The PDK used here is IHP SG13G2 with a modified .lib file: the timing, capacitance and power values were changed, while the .lef, .gds and wire RC files are unchanged. All results below are for the modified .lib, and differ from what the original PDK gives.

**src/rtl/cic_ctrl_pkg.sv**
```systemverilog
// Shared types and helpers for the CIC decimator sequencing controller.
package cic_ctrl_pkg;

  typedef enum logic [1:0] {
    IDLE   = 2'd0,
    CLEAR  = 2'd1,
    WARMUP = 2'd2,
    RUN    = 2'd3
  } ctrl_state_t;

  localparam int unsigned CNT_WIDTH_DEF  = 5;
  localparam int unsigned NUM_STAGES_DEF = 3;

  // A ratio of zero has no meaning for a decimator; treat it as pass-through.
  function automatic logic [31:0] sanitize_ratio(input logic [31:0] r);
    return (r == 32'd0) ? 32'd1 : r;
  endfunction

endpackage

```
**src/rtl/cic_dec_ctrl_phase.sv**
```systemverilog
// Modulo-R phase counter: advances on inc, wraps after ratio-1, clr has priority.
module cic_phase_cnt
  import cic_ctrl_pkg::*;
#(
  parameter int unsigned CNT_WIDTH = CNT_WIDTH_DEF
) (
  input  logic                 clk,
  input  logic                 rst_n,
  input  logic [CNT_WIDTH-1:0] ratio,
  input  logic                 inc,
  input  logic                 clr,
  output logic [CNT_WIDTH-1:0] phase,
  output logic                 wrap
);

  assign wrap = inc && (phase == (ratio - 1'b1));

  // Phase register: cleared, wrapped on the last slot, otherwise incremented.
  always_ff @(posedge clk or negedge rst_n) begin
    if (!rst_n) begin
      phase <= '0;
    end else if (clr) begin
      phase <= '0;
    end else if (inc) begin
      phase <= wrap ? '0 : phase + 1'b1;
    end
  end

endmodule

```
**src/rtl/cic_dec_ctrl.sv**
```systemverilog
// Sequencing controller for a CIC decimator: integrator/comb enables, warm-up
// suppression of outputs, ratio changes applied on a decimation boundary.
// Optional feature macro: CIC_DROP_CNT_EN adds the saturating drop_cnt port.
module cic_dec_ctrl
  import cic_ctrl_pkg::*;
#(
  parameter int unsigned CNT_WIDTH  = CNT_WIDTH_DEF,
  parameter int unsigned NUM_STAGES = NUM_STAGES_DEF,
  parameter int unsigned DROP_WIDTH = 16
) (
  input  logic                  clk,
  input  logic                  rst_n,
  input  logic                  enable,
  input  logic                  valid_in,
  input  logic [CNT_WIDTH-1:0]  ratio_cfg,
  input  logic                  cfg_load,
  output logic                  integ_valid,
  output logic                  comb_valid,
  output logic                  out_valid,
  output logic                  stage_clr,
  output logic [CNT_WIDTH-1:0]  phase,
  output logic                  busy,
  output logic                  cfg_ack
`ifdef CIC_DROP_CNT_EN
  ,
  output logic [DROP_WIDTH-1:0] drop_cnt
`endif
);

  localparam int unsigned WC_W = $clog2(NUM_STAGES + 1);

  ctrl_state_t          state, state_nxt;
  logic [CNT_WIDTH-1:0] ratio_active, pending_ratio, ratio_cfg_s;
  logic                 pending, ack_q, vld_p1;
  logic [WC_W-1:0]      warm_cnt;
  logic                 active, cnt_inc, cnt_clr, wrap, apply, warm_last;

  assign ratio_cfg_s = CNT_WIDTH'(sanitize_ratio(32'(ratio_cfg)));
  assign active      = (state == WARMUP) || (state == RUN);
  assign cnt_inc     = active && valid_in;
  assign cnt_clr     = !enable || !active;
  assign apply       = (state == CLEAR) && pending && enable;
  assign warm_last   = (warm_cnt == WC_W'(NUM_STAGES - 1));

  cic_phase_cnt #(
    .CNT_WIDTH (CNT_WIDTH)
  ) u_phase (
    .clk   (clk),
    .rst_n (rst_n),
    .ratio (ratio_active),
    .inc   (cnt_inc),
    .clr   (cnt_clr),
    .phase (phase),
    .wrap  (wrap)
  );

  assign integ_valid = cnt_inc;
  assign comb_valid  = wrap;
  assign stage_clr   = (state == CLEAR);
  assign busy        = (state != IDLE);
  assign cfg_ack     = ack_q | apply;
  assign out_valid   = vld_p1;

  // State register.
  always_ff @(posedge clk or negedge rst_n) begin
    if (!rst_n) begin
      state <= IDLE;
    end else begin
      state <= state_nxt;
    end
  end

  // Next-state: disable wins everywhere; a pending ratio restarts at a comb strobe.
  always_comb begin
    state_nxt = state;
    case (state)
      IDLE:    if (enable) state_nxt = CLEAR;
      CLEAR:   state_nxt = enable ? WARMUP : IDLE;
      WARMUP: begin
        if (!enable)                state_nxt = IDLE;
        else if (wrap && pending)   state_nxt = CLEAR;
        else if (wrap && warm_last) state_nxt = RUN;
      end
      RUN: begin
        if (!enable)              state_nxt = IDLE;
        else if (wrap && pending) state_nxt = CLEAR;
      end
      default: state_nxt = IDLE;
    endcase
  end

  // Control registers: active ratio, pending flag, ack, warm-up count, output strobe.
  always_ff @(posedge clk or negedge rst_n) begin
    if (!rst_n) begin
      ratio_active <= {{(CNT_WIDTH-1){1'b0}}, 1'b1};
      pending      <= 1'b0;
      ack_q        <= 1'b0;
      warm_cnt     <= '0;
      vld_p1       <= 1'b0;
    end else begin
      ack_q  <= (state == IDLE) && cfg_load;
      // comb output register stage
      vld_p1 <= (state == RUN) && wrap;
      if (state == IDLE) begin
        pending <= 1'b0;
        if (cfg_load) ratio_active <= ratio_cfg_s;
      end else if (!enable) begin
        pending <= 1'b0;
      end else begin
        if (apply) begin
          ratio_active <= pending_ratio;
          pending      <= 1'b0;
        end
        if (cfg_load) pending <= 1'b1;
      end
      if ((state == WARMUP) && enable && wrap) begin
        warm_cnt <= warm_cnt + 1'b1;
      end else if (!active || !enable) begin
        warm_cnt <= '0;
      end
    end
  end

  // Requested ratio held until the next decimation boundary; only read while pending.
  always_ff @(posedge clk) begin
    if ((state != IDLE) && enable && cfg_load) begin
      pending_ratio <= ratio_cfg_s;
    end
  end

`ifdef CIC_DROP_CNT_EN
  // Samples arriving while idle or clearing are counted, saturating at all-ones.
  always_ff @(posedge clk or negedge rst_n) begin
    if (!rst_n) begin
      drop_cnt <= '0;
    end else if (valid_in && ((state == IDLE) || (state == CLEAR)) && (drop_cnt != '1)) begin
      drop_cnt <= drop_cnt + 1'b1;
    end
  end
`else
  // Samples arriving while idle or clearing are silently ignored.
`endif

endmodule

```
**config.mk**
```make
export PLATFORM = ihp-sg13g2
export DESIGN_NAME = cic_dec_ctrl
export DESIGN_NICKNAME = d
export VERILOG_FILES = /design/src/rtl/cic_ctrl_pkg.sv /design/src/rtl/cic_dec_ctrl_phase.sv /design/src/rtl/cic_dec_ctrl.sv
export SDC_FILE = /design/constraint.sdc
export NUM_CORES = 1
export LEC_CHECK = 0
export ABC_CLOCK_PERIOD_IN_PS = 800
export BUFFER_PORTS_ARGS = -buffer_cell sg13g2_buf_2
export CAP_MARGIN = 20
export CORE_UTILIZATION = 50
export DETAILED_ROUTE_END_ITERATION = 6
export LIB_FILES = /design/modified/sg13g2_stdcell_typ_1p20V_25C.lib
export PLACE_DENSITY = 0.81
export SETUP_SLACK_MARGIN = 0.4
export SLEW_MARGIN = 25
export SYNTH_ARGS = -nofsm -noshare
export SYNTH_HDL_FRONTEND = slang
export SYNTH_SLANG_ARGS = --single-unit
```
**constraint.sdc**
```tcl
create_clock -name clk -period 0.8 [get_ports clk]
set_clock_uncertainty 0.1 [all_clocks]
set_input_delay 0.04 -clock clk [delete_from_list [all_inputs] [get_ports clk]]
set_output_delay 0.04 -clock clk [all_outputs]
set_load 0.05 [all_outputs]
```
**ihp-sg13g2_excerpts/config.mk**
```make
# From ihp-sg13g2/config.mk (excerpt)
# The design's config.mk overrides what is set with ?=.
export DONT_USE_CELLS += \
sg13g2_lgcp_1 \
sg13g2_sighold \
sg13g2_slgcp_1 \
sg13g2_dfrbp_2
export IO_PLACER_V ?= Metal2
export IO_PLACER_H ?= Metal3
export CORE_MARGIN ?= 17.5
export PLACE_DENSITY ?= 0.65
export MIN_ROUTING_LAYER    ?= Metal2
export MAX_ROUTING_LAYER    ?= Metal5
```
**ihp-sg13g2_excerpts/tech.lef**
```lef
# From ihp-sg13g2/lef/sg13g2_tech.lef (excerpt)
LAYER Metal1
  TYPE ROUTING ;
  DIRECTION HORIZONTAL ;
  PITCH 0.42 ;
  WIDTH 0.16 ;
END Metal1
LAYER Metal2
  TYPE ROUTING ;
  DIRECTION VERTICAL ;
  PITCH 0.48 ;
  WIDTH 0.20 ;
END Metal2
LAYER Metal3
  TYPE ROUTING ;
  DIRECTION HORIZONTAL ;
  PITCH 0.42 ;
  WIDTH 0.20 ;
END Metal3
LAYER Metal4
  TYPE ROUTING ;
  DIRECTION VERTICAL ;
  PITCH 0.48 ;
  WIDTH 0.20 ;
END Metal4
LAYER Metal5
  TYPE ROUTING ;
  DIRECTION HORIZONTAL ;
  PITCH 0.42 ;
  WIDTH 0.20 ;
END Metal5
# From ihp-sg13g2/lef/sg13g2_stdcell.lef (excerpt)
SITE CoreSite
  CLASS CORE ;
  SIZE 0.48 BY 3.78 ;
END CoreSite
```
**ihp-sg13g2_excerpts/setRC.tcl**
```tcl
# From ihp-sg13g2/setRC.tcl (excerpt)
# kohm/um and pF/um, for estimates until the routed wires are extracted.
set_layer_rc -layer Metal2 -resistance 2.53519E-03 -capacitance 1.69121E-04
set_layer_rc -layer Metal3 -resistance 1.54329E-03 -capacitance 1.82832E-04
set_layer_rc -layer Metal4 -resistance 6.31424E-04 -capacitance 1.66454E-04
set_layer_rc -layer Metal5 -resistance 6.84051E-04 -capacitance 8.57431E-05
set_wire_rc -signal -resistance 2.07259E-03 -capacitance 1.73072E-04
set_wire_rc -clock -resistance 2.48603E-03 -capacitance 1.44812E-04
```
**ihp-sg13g2_excerpts/modified/cells.lib**
```liberty
/* modified .lib (not the original values) */
/* An excerpt, not the whole library; the values are the modified ones that the flow read. Cells:
   for some kinds of gate, the type with the most instances after synthesis (run 1). It also covers
   part of the worst setup path after synthesis (run 1). Some of that path's arcs have their delay
   table, with only the index points near the path's slews and loads. Of an arc's conditions, only
   those that set its delay on the path are kept. Further tables are examples, with their first few
   index points only. Other cells, attributes and tables are omitted. */
/* /design/modified/sg13g2_stdcell_typ_1p20V_25C.lib (modified) */
library (sg13g2_stdcell_typ_1p20V_25C) {
  delay_model : table_lookup;
  capacitive_load_unit (1,pf);
  leakage_power_unit : "1pW";
  time_unit : "1ns";
  voltage_unit : "1V";
  input_threshold_pct_fall : 50;
  input_threshold_pct_rise : 50;
  nom_voltage : 1.2;
  output_threshold_pct_fall : 50;
  output_threshold_pct_rise : 50;
  slew_lower_threshold_pct_fall : 20;
  slew_lower_threshold_pct_rise : 20;
  slew_upper_threshold_pct_fall : 80;
  slew_upper_threshold_pct_rise : 80;
  power_lut_template (POWER_7x7ds1) {
    variable_1 : input_transition_time;
    variable_2 : total_output_net_capacitance;
  }
  lu_table_template (TIMING_DELAY_7x7ds1) {
    variable_1 : input_net_transition;
    variable_2 : total_output_net_capacitance;
  }
  power_lut_template (passive_POWER_7x1ds1) {
    variable_1 : input_transition_time;
  }
  cell (sg13g2_a21oi_1) {
    area : 9.072;
    cell_leakage_power : 95.0159;
    pin (Y) {
      direction : "output";
      function : "!((A1*A2)+B1)";
      internal_power () {
        related_pin : "B1";
        rise_power (POWER_7x7ds1) {
          index_1 ("0.0186, 0.0966");
          index_2 ("0.001, 0.0234");
          values ( \
            "0.00174178, 0.0020893", \
            "0.00169561, 0.00189601" \
          );
        }
      }
    }
    pin (A1) {
      direction : "input";
      capacitance : 0.00316462;
    }
    pin (A2) {
      direction : "input";
      capacitance : 0.00320196;
    }
    pin (B1) {
      direction : "input";
      capacitance : 0.0030222;
    }
  }
  cell (sg13g2_a21oi_2) {
    area : 14.5152;
    pin (Y) {
      direction : "output";
      function : "!((A1*A2)+B1)";
      timing () {
        related_pin : "B1";
        timing_sense : negative_unate;
        timing_type : combinational;
        when : "(A1 * !A2)";
        cell_rise (TIMING_DELAY_7x7ds1) {
          index_1 ("0.0186, 0.0966, 0.174");
          index_2 ("0.0468, 0.078");
          values ( \
            "0.129355, 0.195444", \
            "0.155077, 0.221337", \
            "0.179825, 0.246855" \
          );
        }
      }
    }
    pin (A1) {
      direction : "input";
      capacitance : 0.00610369;
    }
    pin (A2) {
      direction : "input";
      capacitance : 0.00638429;
    }
    pin (B1) {
      direction : "input";
      capacitance : 0.00592212;
    }
  }
  cell (sg13g2_and2_1) {
    area : 9.072;
    cell_leakage_power : 93.5748;
    pin (X) {
      direction : "output";
      function : "(A*B)";
      timing () {
        related_pin : "B";
        timing_sense : positive_unate;
        timing_type : combinational;
        cell_rise (TIMING_DELAY_7x7ds1) {
          index_1 ("0.174, 0.3294");
          index_2 ("0.001, 0.0234");
          values ( \
            "0.106888, 0.16851", \
            "0.13334, 0.197158" \
          );
        }
      }
    }
    pin (A) {
      direction : "input";
      capacitance : 0.00312735;
    }
    pin (B) {
      direction : "input";
      capacitance : 0.00311943;
    }
  }
  cell (sg13g2_buf_8) {
    area : 23.5872;
    cell_leakage_power : 602.64;
    pin (X) {
      direction : "output";
      function : "A";
      timing () {
        related_pin : "A";
        timing_sense : positive_unate;
        timing_type : combinational;
        cell_rise (TIMING_DELAY_7x7ds1) {
          index_1 ("0.0186, 0.0966");
          index_2 ("0.001, 0.1872");
          values ( \
            "0.049166, 0.113266", \
            "0.0824371, 0.147572" \
          );
        }
      }
    }
    pin (A) {
      direction : "input";
      capacitance : 0.00925104;
    }
  }
  cell (sg13g2_dfrbpq_1) {
    area : 48.9888;
    cell_leakage_power : 229.732;
    pin (Q) {
      direction : "output";
      function : "IQ";
      timing () {
        related_pin : "CLK";
        timing_sense : non_unate;
        timing_type : rising_edge;
        cell_rise (TIMING_DELAY_7x7ds1) {
          index_1 ("0.0186, 0.0966");
          index_2 ("0.0234, 0.039, 0.0648");
          values ( \
            "0.130718, 0.156274, 0.198678", \
            "0.153224, 0.178849, 0.221041" \
          );
        }
      }
    }
    pin (CLK) {
      direction : "input";
      capacitance : 0.0034621;
      internal_power () {
        rise_power (passive_POWER_7x1ds1) {
          index_1 ("0.0186, 0.0966");
          values ( \
            "0.0114887, 0.0110869" \
          );
        }
      }
    }
    pin (D) {
      direction : "input";
      capacitance : 0.00177452;
    }
    pin (RESET_B) {
      direction : "input";
      capacitance : 0.00635832;
    }
    ff (IQ,IQN) {
      clear : "RESET_B'";
      clocked_on : "CLK";
      next_state : "D";
    }
  }
  cell (sg13g2_inv_1) {
    area : 5.4432;
    cell_leakage_power : 51.6626;
    pin (Y) {
      direction : "output";
      function : "!(A)";
      timing () {
        related_pin : "A";
        timing_sense : negative_unate;
        timing_type : combinational;
        cell_rise (TIMING_DELAY_7x7ds1) {
          index_1 ("0.0186, 0.0966");
          index_2 ("0.001, 0.0234");
          values ( \
            "0.0195365, 0.0806521", \
            "0.0378417, 0.12101" \
          );
        }
      }
    }
    pin (A) {
      direction : "input";
      capacitance : 0.0030395;
    }
  }
  cell (sg13g2_mux2_1) {
    area : 18.144;
    cell_leakage_power : 113.316;
    pin (X) {
      direction : "output";
      function : "(!S*A0)+(S*A1)";
      timing () {
        related_pin : "A0";
        timing_sense : positive_unate;
        timing_type : combinational;
        cell_rise (TIMING_DELAY_7x7ds1) {
          index_1 ("0.0186, 0.0966, 0.174");
          index_2 ("0.001, 0.0234");
          values ( \
            "0.0598771, 0.1134", \
            "0.0867929, 0.140568", \
            "0.105109, 0.159561" \
          );
        }
      }
      internal_power () {
        related_pin : "S";
        rise_power (POWER_7x7ds1) {
          index_1 ("0.0186, 0.0966, 0.174");
          index_2 ("0.001, 0.0234");
          values ( \
            "0.00753372, 0.00784962", \
            "0.00745791, 0.00775779", \
            "0.00743201, 0.00767313" \
          );
        }
      }
    }
    pin (A0) {
      direction : "input";
      capacitance : 0.00289177;
    }
    pin (A1) {
      direction : "input";
      capacitance : 0.00299999;
    }
    pin (S) {
      direction : "input";
      capacitance : 0.00525232;
    }
  }
  cell (sg13g2_nand2_1) {
    area : 7.2576;
    cell_leakage_power : 49.5598;
    pin (Y) {
      direction : "output";
      function : "!(A*B)";
    }
    pin (A) {
      direction : "input";
      capacitance : 0.00245304;
    }
    pin (B) {
      direction : "input";
      capacitance : 0.0025314;
    }
  }
  cell (sg13g2_nand3_1) {
    area : 9.072;
    pin (Y) {
      direction : "output";
      function : "!(A*B*C)";
      timing () {
        related_pin : "B";
        timing_sense : negative_unate;
        timing_type : combinational;
        cell_fall (TIMING_DELAY_7x7ds1) {
          index_1 ("0.0966, 0.174");
          index_2 ("0.001, 0.0234, 0.039");
          values ( \
            "0.0666128, 0.187375, 0.265889", \
            "0.081007, 0.213873, 0.293759" \
          );
        }
      }
    }
    pin (A) {
      direction : "input";
      capacitance : 0.0024478;
    }
    pin (B) {
      direction : "input";
      capacitance : 0.00255807;
    }
    pin (C) {
      direction : "input";
      capacitance : 0.00253229;
    }
  }
  cell (sg13g2_nor2_1) {
    area : 7.2576;
    cell_leakage_power : 46.4372;
    pin (Y) {
      direction : "output";
      function : "!(A+B)";
      timing () {
        related_pin : "A";
        timing_sense : negative_unate;
        timing_type : combinational;
        cell_rise (TIMING_DELAY_7x7ds1) {
          index_1 ("0.0186, 0.0966");
          index_2 ("0.001, 0.0234, 0.039");
          values ( \
            "0.0360752, 0.148709, 0.225919", \
            "0.0564251, 0.175474, 0.252944" \
          );
        }
      }
    }
    pin (A) {
      direction : "input";
      capacitance : 0.0035576;
    }
    pin (B) {
      direction : "input";
      capacitance : 0.0034153;
    }
  }
  cell (sg13g2_o21ai_1) {
    area : 9.072;
    cell_leakage_power : 93.7136;
    pin (Y) {
      direction : "output";
      function : "!((A1+A2)*B1)";
      timing () {
        related_pin : "A1";
        timing_sense : negative_unate;
        timing_type : combinational;
        cell_rise (TIMING_DELAY_7x7ds1) {
          index_1 ("0.0186, 0.0966");
          index_2 ("0.001, 0.0234, 0.039");
          values ( \
            "0.0360944, 0.120759, 0.178731", \
            "0.0514881, 0.138257, 0.196383" \
          );
        }
      }
    }
    pin (A1) {
      direction : "input";
      capacitance : 0.00394471;
    }
    pin (A2) {
      direction : "input";
      capacitance : 0.0039085;
    }
    pin (B1) {
      direction : "input";
      capacitance : 0.00375527;
    }
  }
  cell (sg13g2_tiehi) {
    area : 7.2576;
    cell_leakage_power : 47.6142;
    pin (L_HI) {
      direction : "output";
      function : "1";
    }
  }
  cell (sg13g2_xnor2_1) {
    area : 14.5152;
    cell_leakage_power : 107.122;
    pin (Y) {
      direction : "output";
      function : "!(A^B)";
    }
    pin (A) {
      direction : "input";
      capacitance : 0.0059591;
    }
    pin (B) {
      direction : "input";
      capacitance : 0.00539361;
    }
  }
  cell (sg13g2_xor2_1) {
    area : 14.5152;
    pin (X) {
      direction : "output";
      function : "(A^B)";
      timing () {
        related_pin : "B";
        timing_sense : positive_unate;
        timing_type : combinational;
        when : "!A";
        cell_rise (TIMING_DELAY_7x7ds1) {
          index_1 ("0.0966, 0.174");
          index_2 ("0.001, 0.0234, 0.039");
          values ( \
            "0.104052, 0.232099, 0.31993", \
            "0.124919, 0.25304, 0.34086" \
          );
        }
      }
    }
    pin (A) {
      direction : "input";
      capacitance : 0.00608999;
    }
    pin (B) {
      direction : "input";
      capacitance : 0.00544375;
    }
  }
}
```
Results with the modified .lib:
Use of the excerpt's cells after synthesis (run 1)
Cells by type
  dfrbpq_1: number 22, total area 1077.8 µm²
  a21oi_1: number 17, total area 154.2 µm²
  nor2_1: number 17, total area 123.4 µm²
  and2_1: number 10, total area 90.7 µm²
  mux2_1: number 8, total area 145.2 µm²
  xnor2_1: number 6, total area 87.1 µm²
  inv_1: number 6, total area 32.7 µm²
  nand2_1: number 5, total area 36.3 µm²
  nand3_1: number 4, total area 36.3 µm²
  o21ai_1: number 4, total area 36.3 µm²
  xor2_1: number 2, total area 29.0 µm²
  buf_8: number 1, total area 23.6 µm²
  a21oi_2: number 1, total area 14.5 µm²
  tiehi: number 1, total area 7.3 µm²
  types not in the excerpt (10): number 20, total area 210.4 µm²
  total: number 124, total area 2104.7 µm²

Worst setup path after synthesis (run 1), arc by arc
No wires, ideal clock.
Start of the path
  kind: reg-to-reg
  launch clock arrival: 0.0000 ns
Arcs
  dfrbpq_1: timing arc CLK->Q, transitions rise->rise, input transition 0.0000 ns, fanout 4, output load 0.0642 pF, arc delay 0.1923 ns, arrival at the output 0.1923 ns
  xor2_1: timing arc B->X, transitions rise->rise, input transition 0.1572 ns, fanout 1, output load 0.0054 pF, arc delay 0.1457 ns, arrival at the output 0.3380 ns
  xnor2_1: timing arc B->Y, transitions rise->rise, input transition 0.0753 ns, fanout 3, output load 0.0080 pF, arc delay 0.1104 ns, arrival at the output 0.4483 ns
  nand3_1: timing arc B->Y, transitions rise->fall, input transition 0.1003 ns, fanout 1, output load 0.0058 pF, arc delay 0.0932 ns, arrival at the output 0.5415 ns
  a21oi_2: timing arc B1->Y, transitions fall->rise, input transition 0.0860 ns, fanout 9, output load 0.0772 pF, arc delay 0.2162 ns, arrival at the output 0.7576 ns
  and2_1: timing arc B->X, transitions rise->rise, input transition 0.2481 ns, fanout 1, output load 0.0018 pF, arc delay 0.1216 ns, arrival at the output 0.8793 ns
At the end point
  arrival: 0.8793 ns
  required time: 0.6309 ns
  setup slack: -0.2483 ns

Results with the modified .lib:
==> results.md, run 1 <==
* FP Rows at 16
* CP max stage cell: dfrbpq_2
* Critical path class: register to register
* DIE AREA at 0.009976 mm^2
* Cell Area, Placed at 0.002504 mm^2
* Max-fanout violation count at 0
* Setup_tns at -1.412 ns
* WL Metal3 at roughly 1.7 mm
* Wire per inst at 24.04 um
* Post-Syn Area at 0.002105 mm^2
* Port bufs at 20
* CTS tree: done
* Required @ worst endpoint at 0.80 ns
* Dpl hpwl at 2.816 mm
* Failing checks: hold timing, setup timing
* Starting Density at 54.10%
* Reg clk slew, reported paths at ~0.070 ns
* Cell area after layout at 0.003291 mm^2
* Hold Crit Class: primary input to asynchronous set/reset pin
* Clk Latency, worst-skew pair at between 0.15 and 0.2 ns
* Post-Syn Instances at 124
* Metal4 Wirelength at 522 um
* Leakage power at 57.90 nW
* Crit. End Element: register
* Dpl cells at between 150 and 200
* Fillers at 125
* Diode count at 0
* Reg2Reg Launch Point: u_phase.phase[4]
* Vias in the first global route at 1138
* Root Driver: buf_2
* Global-route wire length before repair at 7.430 mm
* Metal2 WL at 2.539 mm
* Slew Limit Headroom at 91.16%
* Nets at 207
* Warnings from Yosys at 1
* Startpoint types: register
* Global route overflow at 0
* CTS Sinks at 22
* CP arrival at 0.95 ns
* Pwr Total at 3.346 mW
* CP most frequent cell: buf_2
* Netlist cell types at 24
* Io pins at 21
* Crit Path Max Fanout at 5
* Worst slew pin tran at 0.2217 ns
* Ratio of final minimum period to clock period at 118.9%
* Avg Inst Size Synth at 16.97 um^2
* ANT nets after route at 0
* Critical path buffers and inverters at 2
* Worst VDD drop at 10.45 mV
* Starting DRT DRC Count at 111
* Fmax at roughly 1100 MHz
* Worst setup startpoint: u_phase.phase[4]
* PnR worst setup slack at -0.1511 ns
* Fin crit period at 0.9511 ns
* Initial antenna violation count at 0
* CP Cell Sequence: xnor2_1 -> nor2b_1 -> a22oi_1 -> a21oi_2 -> buf_2 -> buf_2 -> nor3_1
* Final Hold Fails at 15
* CTS HTree Levels at 2
* CP delay by family, top: simple AND/OR/NAND/NOR gates
* Die H at 99.88 um
* Final GP Congestion at 0.4892
* Tot GR Track Use at 7.044%
* Syn-to-layout area delta at 56.38%
* Crit-path max cell delay at between 0.1 and 0.15 ns
* Pre-antenna DRT Iters at 4
* Tap cells at 0
* Maximum root-to-sink buffer count at 2
* Non-Filler Instances at 198
* CTS buffer count at 5
* Slew Viols, Final at 0
* MaxCap Viol Count at 0
* Routed vias at about 1.2k
* Die Wd at 99.88 um
* Unrepaired setup endpoints after global routing: true
* Flops & latches, synth at 22
* DRC viols at 0
* Hold slack at -0.1179 ns
* Final wirelength at 4.759 mm
* Power per cell area at 1017 mW/mm^2
* Pin count of the biggest net entering global routing at 9
* Sequential area share after synthesis at 51.21%
* Status: finished, violations left
* Ratio of cells with drive above 1 in the final layout at 43.94%
* Setup WS pre-CTS at -0.07651 ns
* CORE AREA at 0.003890 mm^2
* Final number of setup-violating endpoints at 15
* Routed vias/inst at 5.924
-- stage by stage --
stage / hold slack (ns) / utilization [%]
4_1_cts: -0.1226 / 79.76
5_1_grt: -0.1463 / 84.61
3_5_place_dp: 0.06571 / 64.37
6_report: -0.1179 / 84.61
2_1_floorplan: -0.002765 / -
3_3_place_gp: 0.06487 / 64.37
-- repair_timing --
action | in CTS | in global routing
endpoints found under the setup margin | 33 | 33
hold endpoints to repair | 15 | 15
pin swaps | 20 | 6
resized for setup | 53 | 18
setup buffers | 16 | 6
-- Yosys cell counts --
| master | count | share of area, % |
|---|---|---|
| nand2b_1 | 2 | 0.86 |
| nand4_1 | 2 | 1.0 |
| inv_1 | 6 | 1.6 |
| a21oi_2 | 1 | 0.69 |
| nor2b_2 | 1 | 0.60 |
| nor4_1 | 1 | 0.52 |
| tiehi | 1 | 0.34 |
| nor3_1 | 6 | 2.6 |
| a21o_1 | 2 | 1.2 |
| a21oi_1 | 17 | 7.3 |
| nor2_1 | 17 | 5.9 |
| nand3b_1 | 2 | 1.2 |
| nand3_1 | 4 | 1.7 |
| nor2b_1 | 1 | 0.43 |
| and2_1 | 10 | 4.3 |
| nand2_1 | 5 | 1.7 |
| o21ai_1 | 4 | 1.7 |
| buf_8 | 1 | 1.1 |
| nor2_2 | 2 | 1.0 |
| xor2_1 | 2 | 1.4 |
| dfrbpq_1 | 22 | 51 |
| a22oi_1 | 1 | 0.52 |
| mux2_1 | 8 | 6.9 |
| xnor2_1 | 6 | 4.1 |
-- placed cells by master, fill, tap and decap left out, types with 2 or more instances in the layout --
cell type / n
a21oi_1: 7
inv_4: 2
nand3_1: 4
xor2_1: 2
mux2_1: 8
nor2_2: 7
buf_4: 2
nand2_2: 2
nand2_1: 3
a21oi_2: 11
buf_16: 5
inv_1: 3
buf_8: 18
nor2_1: 12
nand3b_1: 2
a21o_1: 2
nand4_1: 2
and2_1: 9
nor3_1: 5
buf_1: 20
dfrbpq_1: 12
nand2b_1: 2
xnor2_1: 6
o21ai_1: 4
tiehi: 5
buf_2: 26
dfrbpq_2: 10
-- routing by layer --
| metal | share of wire, % | GRT usage (%) |
|---|---|---|
| Metal5 | 0 | 0 |
| Metal4 | 11 | 0.9014 |
| Metal3 | 36 | 9.235 |
| Metal2 | 53 | 19.48 |
-- area by class of cell --
cell class / instances / area [um^2] / share of cell area, %
Sequential cell: 22 / 1096 / 33.30
Multi-Input combinational cell: 94 / 1052 / 31.97
Timing Repair Buffer: 63 / 979.8 / 29.77
Clock buffer: 8 / 81.65 / 2.481
Inverter: 6 / 45.36 / 1.378
Tie cell: 5 / 36.29 / 1.103
-- report_power, final --
group	internal [mW]	switching (mW)
logic	0.509	0.437
clock network	0.245	0.271
registers	1.79	0.0994
-- path summary, 6_finish.rpt --
check / endpoint / slack [ns] / cells past startpoint
max reg2reg: u_phase.phase[4] / -0.15 / 7
min in group clk: u_phase.phase[0] / -0.08 / 3
max: u_phase.phase[4] / -0.15 / 7
min reg2reg: u_phase.phase[0] / 0.11 / 2
max in group asynchronous: u_phase.phase[1] / 0.46 / 2
min: state[0] / -0.12 / 1
-- kinds of logic after synthesis --
logic type                after synthesis  share of synthesized area, %
AOI/OAI and AO/OA                      25                         11.46
xor gates and xnor gates                8                         5.517
other                                   1                        0.3448
DFF                                    22                         51.21
and+or+nand+nor                        53                         21.90
muxes                                   8                         6.897
buffers and inverters                   7                         2.672
-- registers in the layout (all words and copies together) (netlist names) --
| signal | cells |
|---|---|
| ack_q | 1 |
| out_valid | 1 |
| pending | 1 |
| pending_ratio | 5 |
| ratio_active | 5 |
| state | 2 |
| u_phase.phase | 5 |
| warm_cnt | 2 |
(Power assumes the default switching activity.)
==> run 2: changes to the inputs <==
- CORE_MARGIN: unset -> 18
Results with the modified .lib:
==> results.md, run 2 (synthesis results as in run 1) <==
* Status: finished, violations left
* Failing checks: hold timing, setup timing
* Syn-to-layout area delta at 50.52%
* Die Wd at 100.9 um
* Comb power frac at 27.0%
* Fin util at 81.44%
* Leakage power at 58.31 nW
* Internal Power at 2.481 mW
* Clock Power Share at 15.8%
* Ratio of cells with drive above 1 in the final layout at 41.92%
* DIE AREA at 0.01018 mm^2
* ANT nets after route at 0
* Worst VDD drop at approximately 7.5 mV
* Ratio of final minimum period to clock period at 123.2%
* Root Driver: buf_2
* Diode count at 0
* Final Hold Fails at 16
* CTS tree: done
* Unrepaired setup endpoints after global routing: true
* Hold slack at -0.1061 ns
* Required @ worst endpoint at 0.80 ns
* Metal2 WL at 2.722 mm
* CORE AREA at 0.003890 mm^2
* Crit Path Max Fanout at 5
* Pin count of the biggest net entering global routing at 9
* Max-fanout violation count at 0
* Maximum root-to-sink buffer count at 2
* Critical path class: register to register
* Psw at 820.6 uW
* Die H at a little over 100 um
* Slew Limit Headroom at 91.99%
* Port bufs at 20
* Reg2reg setup slack at -0.19 ns
* Routed vias at 1171
* Startpoint types: register
* Commonest non-fill, non-tap cells in the layout: 28 x buf_1, 24 x buf_2, 14 x buf_8
* CTS buffer count at 5
* Dpl hpwl at 2.948 mm
* DRC viols at 0
* Routed vias/inst at around 5.9
* Reg clk slew, reported paths at 0.07 ns
* Nets at 207
* Tot GR Track Use at roughly 6.5%
* Io pins at 21
* CP arrival at 0.99 ns
* CTS HTree Levels at 2
* Tap cells at 0
* MaxCap Viol Count at 0
* Worst slew pin tran at 0.2009 ns
* Sw Share at 24.86%
* Sequential Power Share at 57.2%
* Final wirelength at 4.797 mm
* Hold Crit Class: primary input to asynchronous set/reset pin
* Slew Viols, Final at 0
* Metal4 Wirelength at 405 um
* Setup WS pre-CTS at -0.09051 ns
* Starting Density at 54.10%
* Commonest non-fill, non-tap cell in the layout: buf_1
* Pre-antenna DRT Iters at 4
* Largest regs: pending_ratio x5, ratio_active x5, u_phase.phase x5
* PnR worst setup slack at -0.1855 ns
* Power per cell area at 1042 mW/mm^2
* Global route overflow at 0
* CTS Sinks at 22
* FP Rows at 16
* Wire per inst at 24.23 um
* Final number of setup-violating endpoints at 12
* Global-route wire length before repair at 7.207 mm
* Crit. End Element: register
* WL Metal3 at 1.668 mm
* Vias in the first global route at 1147
* Initial antenna violation count at 0
* Fmax at 1015 MHz
* Fin crit period at ~0.99 ns
* Clk Latency, worst-skew pair at ~0.18 ns
* Final GP Congestion at 0.4911
* Starting DRT DRC Count at 150
[run 2: changes by cell type in the layout (fill, tap and decap cells not counted), moves of 2 or more]
cell    before  now
buf_1       20   28
buf_16       5    3
buf_2       26   24
nor2_1      12   10
nor2_2       7    9
buf_8       18   14
[run 2: stage by stage]
stage / instance area (um^2) / TNS, ns / power [mW] / instances
after floorplan: 2186 / -1.257 / 2.293 / 128
after global placement: 2500 / -0.1421 / 2.461 / 168
after detailed placement: 2500 / -0.4148 / 2.491 / 168
after CTS: 2990 / -1.144 / 3.174 / 192
after global routing: 3168 / -2.305 / 3.426 / 198
final: 3168 / -1.707 / 3.301 / 198
[run 2: timing repair]
item / 4_1_cts / 5_1_grt
gates resized for setup: 46 / 17
setup endpoints to repair: 33 / 33
hold endpoints to repair: 16 / 16
setup buffers: 16 / 6
cloned: 0 / 0
pin swaps: 11 / 6
[run 2: layout make-up]
class,count,area (um^2)
clock buffer,8,81.65
fill,136,722.1
inverter,6,45.36
multi-input combinational,94,1076
sequential,22,1094
tie,5,36.29
timing repair buffer,63,834.6
[run 2: final timing paths]
path                                  startpoint  cells after the start               end
worst max-delay path            u_phase.phase[4]                      7  u_phase.phase[3]
worst min-delay path                       rst_n                      1          state[0]
worst max register to register  u_phase.phase[4]                      7  u_phase.phase[3]
worst min register to register           pending                      1          state[1]
max in group asynchronous                  rst_n                      2       warm_cnt[0]
min in group clk                        valid_in                      3  u_phase.phase[0]
[run 2: per-layer routing]
metal | vias to the layer above | GRT usage (%) | part of all wire [%]
Metal5 | - | 0 | 0
Metal2 | 530 | 18.62 | 57
Metal1 | 583 | - | -
Metal4 | 0 | 0 | 8.4
Metal3 | 58 | 8.675 | 35
[run 2: worst max-delay path, cell delays in order, from the launching register on]
cell and delay (ns):
dfrbpq_2 0.12, xnor2_1 0.11, nor2b_2 0.09, a22oi_1 0.11
a21oi_2 0.08, buf_2 0.09, buf_1 0.09, nor3_1 0.10
[run 2: power by group through the flow]
stage               clock, mW  combinational [mW]  sequential [mW]
floorplan                   0               0.405             1.89
global placement            0               0.570             1.89
detailed placement          0               0.592             1.90
CTS                     0.528               0.773             1.87
global route            0.570               0.957             1.90
finish                  0.520               0.891             1.89
==> run 3: changes to the inputs <==
- GPL_TIMING_DRIVEN: unset -> 0
- TNS_END_PERCENT: unset -> 20
Results with the modified .lib:
==> results.md, run 3 (synthesis results as in run 1) <==
* Status: finished, violations left
* Failing checks: hold timing, setup timing
* Startpoint types: register
* Fmax at 1027 MHz
* DRC viols at 0
* Reg clk slew, reported paths at 0.07 ns
* Worst slew pin tran at 0.2311 ns
* Wire per inst at 23.18 um
* CP Cell Sequence: xor2_1 -> xnor2_1 -> nand3_1 -> a21oi_2 -> buf_8
* Diode count at 0
* Final number of setup-violating endpoints at 16
* Final GP Congestion at between 0.4 and 0.5
* Max-fanout violation count at 0
* Dpl hpwl at between 2 and 3 mm
* Pin count of the biggest net entering global routing at 9
* Clk Latency, worst-skew pair at 0.18 ns
* Worst VDD drop at 8.160 mV
* Port bufs at 20
* MaxCap Viol Count at 0
* Initial antenna violation count at 0
* Power per cell area at 1104 mW/mm^2
* Fin util at a little over two thirds
* Reg2Reg Launch Point: u_phase.phase[2]
* Grt Metal4 use at 0.1881%
* Vias in the first global route at 980
* Fin crit period at 0.9733 ns
* Unrepaired setup endpoints after global routing: true
* CTS HTree Levels at 2
* Commonest non-fill, non-tap cell in the layout: buf_2
* Most utilized layer in the global route result: Metal2
* Internal Power at ~2.3 mW
* Global route overflow at 0
* Ratio of cells with drive above 1 in the final layout at 32.35%
* Slew Limit Headroom at 90.78%
* Die Wd at 100.9 um
* Setup_tns at -1.570 ns
* Worst setup startpoint: u_phase.phase[2]
* Io pins at 21
* Largest regs: pending_ratio x5, ratio_active x5, u_phase.phase x5
* Slew Viols, Final at 0
* Sequential Power Share at just over 60%
* Critical path class: register to primary output
* FP Rows at 16
* Root Driver: buf_2
* Starting DRT DRC Count at 102
* ANT nets after route at 0
* Routed vias at 999
* CORE AREA at 0.003890 mm^2
* Syn-to-layout area delta at 30.60%
* Nets at 180
* Non-Filler Instances at 170
* Cell Area, Placed at approximately 0.0023 mm^2
* Routed vias/inst at a little under 6
* Hold Crit Class: primary input to asynchronous set/reset pin
* Comb power frac at a little over a fifth
* PnR worst setup slack at -0.1733 ns
* Crit. End Element: primary output
* Ratio of final minimum period to clock period at 121.7%
* Clock Power Share at 16.4%
* Maximum root-to-sink buffer count at 2
* Critical path buffers and inverters at 1
* Starting Density at 54.10%
* CTS tree: done
* Die H at 100.9 um
* Metal3 Use GR at about 7.6%
* Final Hold Fails at 15
* Tot GR Track Use at 5.776%
* Dpl cells at 152
* Crit-path max cell delay at 0.14 ns
* Hold slack at -0.1181 ns
* CP arrival at 0.83 ns
* Final wirelength at roughly 3.9 mm
* Commonest non-fill, non-tap cells in the layout: 18 x buf_2, 16 x a21oi_1, 16 x nor2_1
* Sw Share at 23.39%
* CP delay by family, top: XOR/XNOR gates
* CTS Sinks at 22
* Crit Path Max Fanout at 2
* DIE AREA at 0.01018 mm^2
* Leakage power at 70.41 nW
* Metal2 GRT Util at 16.55%
* Pre-antenna DRT Iters at 4
* Required @ worst endpoint at roughly 0.66 ns
* Psw at 709.6 uW
* CP max stage cell: xnor2_1
* Tap cells at 0
* Global-route wire length before repair at 6.328 mm
* CTS buffer count at 5
* Cell area after layout at 0.002749 mm^2
## run 3: cell count changes in the layout (fill, tap and decap cells not counted), sizes merged
cell and delta:
buf -28
## run 3: final timing paths
path,endpoint,cells past startpoint,slack [ns]
worst max-delay path,comb_valid,5,-0.17
min in group clk,u_phase.phase[0],3,-0.09
worst min register to register,state[1],1,0.11
worst min-delay path,warm_cnt[1],1,-0.12
worst max register to register,out_valid,7,-0.16
max in group asynchronous,ack_q,2,0.47
## run 3: layout make-up
| cell class | count | area (um^2) |
|---|---|---|
| fillers | 183 | 1141 |
| flip-flops and latches | 22 | 1094 |
| multi-input cells | 94 | 990.7 |
| repair buffers | 35 | 484.4 |
| clock buffers | 7 | 74.39 |
| inverters | 6 | 45.36 |
| tie cells | 5 | 36.29 |
| plain buffers | 1 | 23.59 |
## run 3: power by group through the flow
stage / registers [mW] / logic (mW) / clock network (mW)
2_1_floorplan: 1.88 / 0.384 / 0
3_3_place_gp: 1.89 / 0.482 / 0
3_5_place_dp: 1.90 / 0.511 / 0
4_1_cts: 1.88 / 0.607 / 0.508
5_1_grt: 1.90 / 0.715 / 0.556
6_report: 1.88 / 0.652 / 0.499
## run 3: timing repair
| action | in CTS | in global routing |
|---|---|---|
| setup buffers | 10 | 1 |
| pin swaps | 11 | 8 |
| gates resized for setup | 29 | 16 |
| endpoints found under the setup margin | 33 | 33 |
| hold endpoints to repair | 15 | 15 |
## run 3: routing by layer
metal | up-vias | wire [um]
Metal1 | 526 | -
Metal2 | 431 | 2240
Metal3 | 40 | 1506
Metal4 | 2 | 190
Metal5 | - | 2
## run 3: metrics by stage
step | hold WS [ns] | power (mW) | setup slack [ns]
final | -0.1181 | 3.034 | -0.1733
after global routing | -0.1401 | 3.169 | -0.2571
after CTS | -0.1233 | 2.995 | -0.1396
after detailed placement | 0.06680 | 2.414 | -0.1887
after global placement | 0.08314 | 2.372 | -0.1065
after floorplan | -0.002765 | 2.262 | -0.1801
